File: config.mk
export PLATFORM = asap7
export DESIGN_NAME = spi_bus_arbiter
export DESIGN_NICKNAME = d
export VERILOG_FILES = /design/src/rtl/spi_bus_arbiter.sv
export SDC_FILE = /design/constraint.sdc
export NUM_CORES = 1
export LEC_CHECK = 0
export BUFFER_PORTS_ARGS = -buffer_cell BUFx2_ASAP7_75t_R
export CORE_MARGIN = 3
export CORE_UTILIZATION = 33
export CORNER = WC
export CTS_CLUSTER_DIAMETER = 40
export DETAILED_ROUTE_END_ITERATION = 10
export MAX_ROUTING_LAYER = M5
export PLACE_DENSITY = 0.65
export SLEW_MARGIN = 20
export SYNTH_ARGS = -nofsm -noshare
export SYNTH_HDL_FRONTEND = slang
export SYNTH_SLANG_ARGS = --single-unit
export TNS_END_PERCENT = 1
File: constraint.sdc
# times in ps, capacitances in fF
create_clock -name clk -period 690 [get_ports clk]
set_input_delay 103.5 -clock clk [delete_from_list [all_inputs] [get_ports clk]]
set_output_delay 103.5 -clock clk [all_outputs]
set_load 3 [all_outputs]
File: src/rtl/spi_bus_arbiter.sv
// Round-robin arbiter sharing one SPI memory engine between the fetch (F) and data (D) ports,
// with a watchdog that aborts a transaction the engine never completes.
module spi_bus_arbiter #(
   parameter int unsigned ADDR_W  = 16,
   parameter int unsigned DATA_W  = 16,
   parameter int unsigned TIMEOUT = 1024
) (
   input  logic              clk,
   input  logic              rst,
   input  logic              f_req,
   input  logic [ADDR_W-1:0] f_addr,
   output logic              f_ack,
   output logic              f_err,
   output logic [DATA_W-1:0] f_rdata,
   input  logic              d_req,
   input  logic              d_we,
   input  logic [ADDR_W-1:0] d_addr,
   input  logic [DATA_W-1:0] d_wdata,
   output logic              d_ack,
   output logic              d_err,
   output logic [DATA_W-1:0] d_rdata,
   output logic              eng_start,
   output logic              eng_we,
   output logic [ADDR_W-1:0] eng_addr,
   output logic [DATA_W-1:0] eng_wdata,
   output logic              eng_abort,
   input  logic              eng_busy,
   input  logic              eng_done,
   input  logic [DATA_W-1:0] eng_rdata,
   output logic              owner
);

   localparam int unsigned      CNT_W   = $clog2(TIMEOUT);
   localparam logic [CNT_W-1:0] CNT_MAX = CNT_W'(TIMEOUT - 1);

   typedef enum logic [2:0] {StIdle, StIssue, StWait, StResp, StRecover} state_e;

   state_e           state;
   logic             last_d;
   logic [CNT_W-1:0] wdog;
   logic             grant_d;
   logic             timeout;

   // On a tie the port that was not served last wins.
   assign grant_d = d_req && (!f_req || !last_d);

   // A completion arriving on the final watchdog cycle takes precedence over the abort.
   assign timeout   = (state == StWait) && !eng_done && (wdog == CNT_MAX);
   assign eng_start = (state == StIssue) && !eng_busy;
   assign eng_abort = timeout;
   assign f_err     = timeout && !owner;
   assign d_err     = timeout && owner;

   always_ff @(posedge clk or posedge rst) begin
      if (rst) begin
         state     <= StIdle;
         last_d    <= 1'b1;
         owner     <= 1'b0;
         wdog      <= '0;
         eng_we    <= 1'b0;
         eng_addr  <= '0;
         eng_wdata <= '0;
         f_ack     <= 1'b0;
         d_ack     <= 1'b0;
         f_rdata   <= '0;
         d_rdata   <= '0;
      end else begin
         f_ack <= 1'b0;
         d_ack <= 1'b0;
         unique case (state)
            StIdle: begin
               if (f_req || d_req) begin
                  owner     <= grant_d;
                  last_d    <= grant_d;
                  eng_we    <= grant_d && d_we;
                  eng_addr  <= grant_d ? d_addr : f_addr;
                  eng_wdata <= grant_d ? d_wdata : '0;
                  state     <= StIssue;
               end
            end
            StIssue: begin
               if (!eng_busy) begin
                  wdog  <= '0;
                  state <= StWait;
               end
            end
            StWait: begin
               if (eng_done) begin
                  if (owner) begin
                     d_ack <= 1'b1;
                     if (!eng_we) d_rdata <= eng_rdata;
                  end else begin
                     f_ack   <= 1'b1;
                     f_rdata <= eng_rdata;
                  end
                  state <= StResp;
               end else if (wdog == CNT_MAX) begin
                  state <= StRecover;
               end else begin
                  wdog <= wdog + CNT_W'(1);
               end
            end
            StResp: state <= StIdle;
            StRecover: begin
               if (!eng_busy) state <= StIdle;
            end
            default: state <= StIdle;
         endcase
      end
   end

endmodule

==> key figures, run 1 <==
Run status
  • Status: complete, no violations

Cells and area
  • Finished layout cell area: 77.7 um^2
  • Share of cells above drive strength 1: 0.410
  • Fillers: 954
  • Area grow syn2layout: 27.7%
  • Antenna diodes: 0
  • Final nets: 719

Clock network
  • Gates resized, CTS repair: 0
  • Clk buf depth: 2
  • # Post-CTS Setup Buffers: 0
  • Root Driver: BUFx4
  • Clock-pin slew on the worst setup and hold paths: 43 ps
  • TritonCTS Buffers: 9
  • CTS tree: built
  • CTS H-Tree Depth: 3
  • Hold buffers post-CTS: 0
  • Clock Latency Late Sink: 96 ps
  • Num Clock Sinks: 82

Global routing
  • Total gr overflow: 0
  • Global-route usage over all layers: 0.0682
  • Vias in the first global route: 4428
  • Global-route wire length before repair: 2.52 mm
  • Largest net degree at the start of global routing: 40

Timing
  • Fin Hold WS: 36.4 ps
  • Fmax: 1570 MHz
  • Worst-margin pin slew: 223 ps
  • Clock skew: 7.30 ps
  • RSZ-0062 raised after global routing: no
  • Setup violators final: 0
  • Slew Viols, Final: 0
  • Min Tclk post-route: 637 ps
  • Hold violation count in the final report: 0
  • Crit share post-route: 0.923
  • Slew Limit Headroom: 0.302
  • Setup TNS Final: 0 ps

Flow run
  • Max-Cap Viols: 0

Yosys
  • #FFs+latches synth: 82
  • Most common cell in the netlist: INVx1
  • FFs w/ async S/R, synth: 1.00
  • Sequential area share after synthesis: 0.511
  • Synth cell types: 31
  • Most frequent cells after synthesis: INVx1, DFFASRHQNx1, AO21x1
  • Yosys top cell area share: 0.511
  • Top cells by area, synth: DFFASRHQNx1, OA21x2, AO21x1, INVx1, AND3x1
  • Top FF cell, synth: DFFASRHQNx1
  • YS warnings: 1
  • Avg Synthesized Cell Area: 0.139 um^2
  • Netlist Area Pre-Place: 60.8 um^2
  • Cells after Synth: 437
  • Dominant cell type by area after synthesis: DFFASRHQNx1

Worst hold path
  • Hold Path Depth: 2
  • Worst hold path type: input pin to flip-flop

Critical path
  • Crit-path cells: OR4x1 -> NOR2x1 -> AND3x1 -> AND2x2 -> BUFx2
  • Buf+Inv Stages, Crit Path: 1
  • Critical Path RT: 587 ps
  • CP max stage cell: DFFASRHQNx1
  • Register-to-Register Path Depth: 4
  • Crit-path max cell delay: 127 ps
  • Delay-heaviest family, CP: simple AND/OR/NAND/NOR gates
  • Crit Path Class: flip-flop to output pin
  • CP startpoint kind: flip-flop
  • Crit end category: output pin
  • Critical Path Stages: 5
  • Worst-path fanout max: 12
  • Worst EP arrival: 533 ps

Drt
  • Remaining DRCs: 0
  • Detail Route Antenna Nets: 0
  • Drt total wl: 1.69 mm
  • Detailed-route via count: 4721
  • Routed length per instance: 2.25 um
  • Pre-Repair DR Iteration Count: 4
  • Via/cell ratio: 6.29
  • 1st-iter DRT viols: 175

Placed design
  • # port buffers: 142
  • GP Congestion: 0.585
  • Placed inst area: 75.4 um^2
  • DP HPWL: 1.35 mm

Floorplanning
  • Die area: 383 um^2
  • # IOs: 143
  • Die Wd: 19.6 um
  • Row Count: 49
  • Die Y: 19.6 um
  • Initial Util: 0.341
  • Core footprint: 179 um^2

Pwr
  • Tot Pwr: 0.542 mW
  • Power Dens Cells: 6980 nW/um^2
  • Leakage: 726 nW
  • Worst IR Drop VDD: 1.89 mV
-- per-stage QoR --
stage,instances,util,setup slack [ps]
after floorplan,518,-,85.8
after global placement,735,0.422,172
after detailed placement,735,0.422,166
after CTS,751,0.435,50.9
after global routing,751,0.435,25.2
final,751,0.435,53.1
-- layer usage --
metal  up-vias  GRT usage  routed length, um
M3         320     0.0897                703
M7           -          -                  0
M6           0          -                  0
M1        1778          -                  -
M5           0     0.0257                131
M2        2538      0.107                620
M4          85     0.0385                238
-- cells in the final DEF (no fill, tap or decap), types with 3 or more instances in the layout --
cell type    netlist  routed
DFFASRHQNx1       82      82
INVx1             85      84
BUFx2             15     147
OR3x1              6       6
AND2x2             9       9
AND4x1             3       3
NOR2x1             7       7
OAI21x1            4       4
TIEHIx1            1      82
AO21x1            54      54
INVx3              1       3
AO221x1            3       3
OR2x2             18      18
OR4x1              5       5
AND3x1            26      26
OA211x2           18      18
OA33x2             3       3
BUFx4              0       9
OA21x2            51      51
NAND2x1           21      21
-- cell type report --
type | count | area [um^2] | share of cell area
flip-flops and latches | 82 | 31.1 | 0.400
well taps | 98 | 2.86 | 0.0368
repair buffers | 147 | 10.7 | 0.138
tie cells | 82 | 3.59 | 0.0462
clock inverters | 5 | 0.933 | 0.0120
inverters | 87 | 3.94 | 0.0507
clock buffers | 11 | 1.30 | 0.0167
multi-input cells | 239 | 23.2 | 0.299
-- where the power goes --
group / total [mW] / switching (mW) / internal, mW
clock network: 0.0727 / 0.0418 / 0.0309
logic: 0.268 / 0.144 / 0.123
registers: 0.202 / 0.0277 / 0.174
total: 0.542 / 0.214 / 0.328
-- registers in the layout, summed over array words and instances, names as in the netlist --
name / cells
last_d: 1
eng_addr: 16
state: 3
d_rdata: 16
owner: 1
wdog: 10
eng_wdata: 16
d_ack: 1
f_ack: 1
f_rdata: 16
eng_we: 1
-- final timing paths --
check	start	to	slack, ps
max in group asynchronous	rst	wdog[4]	443
worst max register to register	state[0]	eng_addr[14]	211
min in group asynchronous	rst	eng_addr[9]	41
worst min-delay path	eng_rdata[5]	d_rdata[5]	36
worst min register to register	wdog[7]	wdog[7]	91
worst max-delay path	wdog[0]	f_err	53
-- kinds of logic (layout without fill, tap and decap cells) --
family | after synthesis | after routing | share of synthesized area
other | 1 | 82 | 0.000719
buffers and inverters | 115 | 250 | 0.106
DFF | 82 | 82 | 0.511
AOI/OAI and AO/OA | 139 | 139 | 0.233
and+or+nand+nor | 100 | 100 | 0.149
Note: power is estimated with default switching activity, not from simulation.
==> inputs of run 2 (changes only) <==
PLACE_DENSITY = unset   (was 0.65)
PLACE_DENSITY_LB_ADDON = 0.1   (was unset)
==> key figures, run 2 (synthesis gave the netlist of run 1 again) <==
Global routing
  • Global-route wire length before repair: 2.47 mm
  • Global-route usage over all layers: 0.0671
  • Vias in the first global route: 4280
  • Total gr overflow: 0
  • Largest net degree at the start of global routing: 46

Critical path
  • Buf+Inv Stages, Crit Path: 1
  • CP startpoint kind: flip-flop
  • Crit-path cells: OR4x1 -> NOR2x1 -> AND3x1 -> AND2x2 -> BUFx2
  • Delay-heaviest family, CP: simple AND/OR/NAND/NOR gates
  • Crit Path Class: flip-flop to output pin
  • CP max stage cell: DFFASRHQNx1
  • Crit end category: output pin
  • Worst-path fanout max: 12
  • Worst EP arrival: 530 ps
  • Crit-path max cell delay: 123 ps
  • Critical Path RT: 587 ps

Placed design
  • DP HPWL: 1.32 mm
  • Placed inst area: 75.5 um^2
  • GP Congestion: 0.567
  • DP Worst Slack: 164 ps
  • # port buffers: 142

Cells and area
  • Final nets: 718
  • Share of cells above drive strength 1: 0.410
  • Commonest non-fill, non-tap cell in the layout: BUFx2
  • Most frequent cells in the layout: BUFx2, INVx1, DFFASRHQNx1, TIEHIx1, AO21x1
  • Area grow syn2layout: 27.3%
  • Finished layout cell area: 77.4 um^2
  • Fillers: 1009
  • Antenna diodes: 0

Run status
  • Status: complete, no violations

Clock network
  • CTS H-Tree Depth: 3
  • Clk buf depth: 2
  • Clock-pin slew on the worst setup and hold paths: 39 ps
  • Clock Latency Late Sink: 93 ps
  • CTS tree: built
  • TritonCTS Buffers: 9
  • Num Clock Sinks: 82
  • Gates resized, CTS repair: 0
  • # Post-CTS Setup Buffers: 0
  • Hold buffers post-CTS: 0
  • Root Driver: BUFx4

Timing
  • Setup violators final: 0
  • RSZ-0062 raised after global routing: no
  • Crit share post-route: 0.918
  • Slew Limit Headroom: 0.297
  • Final worst slack: 56.8 ps
  • Fmax: 1580 MHz
  • Slew Viols, Final: 0
  • Clock skew: 6.26 ps
  • Hold violation count in the final report: 0
  • Setup TNS Final: 0 ps
  • Fin Hold WS: 39.5 ps
  • Worst-margin pin slew: 225 ps
  • Min Tclk post-route: 633 ps

Drt
  • 1st-iter DRT viols: 108
  • Routed length per instance: 2.23 um
  • Detailed-route via count: 4563
  • Drt total wl: 1.67 mm
  • Remaining DRCs: 0
  • Pre-Repair DR Iteration Count: 4
  • Via/cell ratio: 6.08
  • Detail Route Antenna Nets: 0

Pwr
  • Worst IR Drop VDD: 1.47 mV
  • Tot Pwr: 0.546 mW
  • Power Dens Cells: 7050 nW/um^2
  • Leakage: 732 nW

Floorplanning
  • Die area: 383 um^2
  • Initial Util: 0.341
  • Die Y: 19.6 um
  • Core footprint: 179 um^2
  • # IOs: 143
  • Row Count: 49
  • Die Wd: 19.6 um

Flow run
  • Max-Cap Viols: 0

Worst hold path
  • Worst hold path type: input pin to flip-flop
-- run 2: changes by cell type in the layout (fill, tap and decap cells not counted), sizes merged --
| cell | delta |
|---|---|
| BUF | +2 |
| INV | -1 |
| CKINVDC | -2 |
-- run 2: final timing paths --
kind | start | to | slack [ps] | cells after the start
max in group asynchronous | rst | d_rdata[12] | 446 | 3
max | wdog[0] | f_err | 57 | 5
min | eng_rdata[6] | d_rdata[6] | 39 | 2
max reg2reg | state[0] | eng_addr[1] | 198 | 4
min reg2reg | wdog[7] | wdog[7] | 93 | 1
min in group asynchronous | rst | d_rdata[13] | 51 | 2
-- run 2: cell type report --
| cell class | instances | area, um^2 | share of cell area |
|---|---|---|---|
| sequential | 82 | 31.1 | 0.402 |
| timing repair buffer | 146 | 10.8 | 0.139 |
| inverter | 87 | 3.94 | 0.0508 |
| tap | 98 | 2.86 | 0.0369 |
| tie | 82 | 3.59 | 0.0463 |
| clock buffer | 14 | 1.78 | 0.0230 |
| multi-input combinational | 239 | 23.2 | 0.300 |
| clock inverter | 2 | 0.175 | 0.00226 |
-- run 2: power by group --
group	internal (mW)	total (mW)	leakage (nW)	switching, mW
clock network	0.0386	0.0760	34.7	0.0374
registers	0.174	0.202	196	0.0275
logic	0.124	0.268	501	0.144
total	0.337	0.546	732	0.209
-- run 2: metal layers --
| metal | GRT usage | wire (um) |
|---|---|---|
| M4 | 0.0306 | 189 |
| M2 | 0.112 | 677 |
| M6 | - | 0 |
| M7 | - | 0 |
| M3 | 0.0854 | 670 |
| M5 | 0.0288 | 137 |
-- run 2: per-stage QoR --
stage,cells,utilization
2_1_floorplan,518,-
3_3_place_gp,734,0.423
3_5_place_dp,734,0.423
4_1_cts,750,0.433
5_1_grt,750,0.433
6_report,750,0.433
==> inputs of run 3 (changes only) <==
CTS_BUF_LIST = BUFx4_ASAP7_75t_R BUFx8_ASAP7_75t_R BUFx16f_ASAP7_75t_R   (was unset)
REMOVE_ABC_BUFFERS = 1   (was unset)
==> key figures, run 3 (synthesis gave the netlist of run 1 again) <==
Run status
  • Status: complete, no violations

Critical path
  • Crit end category: output pin
  • Crit Path Class: flip-flop to output pin
  • Critical Path RT: 587 ps
  • Reg2reg setup slack: 206 ps
  • Critical R2R Launch: state[0]
  • Worst EP arrival: 531 ps
  • CP startpoint kind: flip-flop
  • Register-to-Register Path Depth: 4
  • Worst R2R End: eng_addr[3]
  • Worst-path fanout max: 12

Timing
  • Setup TNS Final: 0 ps
  • Hold violation count in the final report: 0
  • Slew Viols, Final: 0
  • Worst-margin pin slew: 250 ps
  • Final worst slack: 55.8 ps
  • RSZ-0062 raised after global routing: no
  • Min Tclk post-route: 634 ps
  • Clock skew: 6.04 ps
  • Slew Limit Headroom: 0.220
  • Crit share post-route: 0.919
  • Fmax: 1580 MHz
  • Setup violators final: 0

Placed design
  • Placed Cells: 734
  • GP Congestion: 0.562
  • DP Worst Slack: 161 ps
  • DP HPWL: 1.30 mm
  • # port buffers: 142

Drt
  • 1st-iter DRT viols: 108
  • Via/cell ratio: 6.12
  • Detail Route Antenna Nets: 0
  • Drt total wl: 1.72 mm
  • Pre-Repair DR Iteration Count: 4
  • Detailed-route via count: 4590
  • Routed length per instance: 2.29 um
  • Remaining DRCs: 0

Clock network
  • TritonCTS Buffers: 9
  • Gates resized, CTS repair: 0
  • Hold buffers post-CTS: 0
  • Root Driver: BUFx4
  • CTS H-Tree Depth: 3
  • # Post-CTS Setup Buffers: 0
  • Clock-pin slew on the worst setup and hold paths: 38 ps
  • Num Clock Sinks: 82
  • Clk buf depth: 2
  • Clock Latency Late Sink: 93 ps
  • CTS tree: built

Floorplanning
  • Die area: 383 um^2
  • Row Count: 49
  • Die Y: 19.6 um
  • Core footprint: 179 um^2
  • Initial Util: 0.341
  • # IOs: 143
  • Die Wd: 19.6 um

Global routing
  • Global-route usage over all layers: 0.0690
  • Global-route wire length before repair: 2.54 mm
  • Total gr overflow: 0
  • Largest net degree at the start of global routing: 47
  • Vias in the first global route: 4273

Cells and area
  • Final cell count without fillers: 750
  • Fillers: 1009
  • Seq. cell area: 31.1 um^2
  • Area of the multi-input gates: 23.2 um^2
  • Commonest non-fill, non-tap cell in the layout: BUFx2
  • Antenna diodes: 0
  • Final nets: 720
  • Most frequent cells in the layout: BUFx2, INVx1, DFFASRHQNx1, TIEHIx1, AO21x1
  • Area grow syn2layout: 27.0%
  • Share of cells above drive strength 1: 0.410

Pwr
  • Worst IR Drop VDD: 1.40 mV
  • Power Dens Cells: 6860 nW/um^2
  • Tot Pwr: 0.530 mW
  • Leakage: 727 nW

Flow run
  • Max-Cap Viols: 0

Worst hold path
  • Worst hold path type: input pin to asynchronous set/reset pin
## run 3: cell count changes in the layout (fill, tap and decap cells not counted)
cell and delta:
BUFx10 -3, BUFx12f +2, BUFx6f -1, BUFx8 -1
INVx3 +3
## run 3: worst max-delay path by stage
stage                     startpoint      to  slack [ps]  cells after the start
final                        wdog[0]   f_err          56                      5
after global routing         wdog[0]   f_err          28                      5
after CTS                    wdog[0]   f_err          50                      5
after detailed placement     wdog[0]   f_err         161                      5
after global placement       wdog[0]   f_err         170                      5
after floorplan                  rst  last_d          86                      1
## run 3: critical path: stages, from the launching register on
cell	delay [ps]
DFFASRHQNx1	125
OR4x1	119
NOR2x1	56
AND3x1	64
AND2x2	38
BUFx2	34
## run 3: final cells by class
type,count,share of cell area
tie cells,82,0.0464
flip-flops and latches,82,0.402
repair buffers,148,0.145
multi-input cells,239,0.301
inverters,87,0.0510
well taps,98,0.0370
clock buffers,9,0.0119
clock inverters,5,0.00510
## run 3: through the flow
| step | hold WS, ps | cell area, um^2 | utilization |
|---|---|---|---|
| floorplan | 88.2 | 61.8 | - |
| global route | 2.37 | 77.2 | 0.432 |
| CTS | 34.8 | 76.7 | 0.429 |
| global placement | 94.1 | 75.4 | 0.422 |
| finish | 10.8 | 77.2 | 0.432 |
| detailed placement | 95.0 | 75.4 | 0.422 |
## run 3: power breakdown
group	switching [mW]	internal [mW]
Clock	0.0384	0.0210
Combinational	0.145	0.124
Sequential	0.0268	0.174
Total	0.210	0.319
## run 3: routing by layer
metal  vias to the layer above  part of all wire  wire length [um]  global-route usage
M1                        1778                 -                 -                   -
M2                        2502              0.40               683               0.112
M3                         237              0.41               705              0.0908
M4                          73              0.14               232              0.0394
M5                           0             0.055                94              0.0211
M6                           0                 0                 0                   -
M7                           -                 0                 0                   -
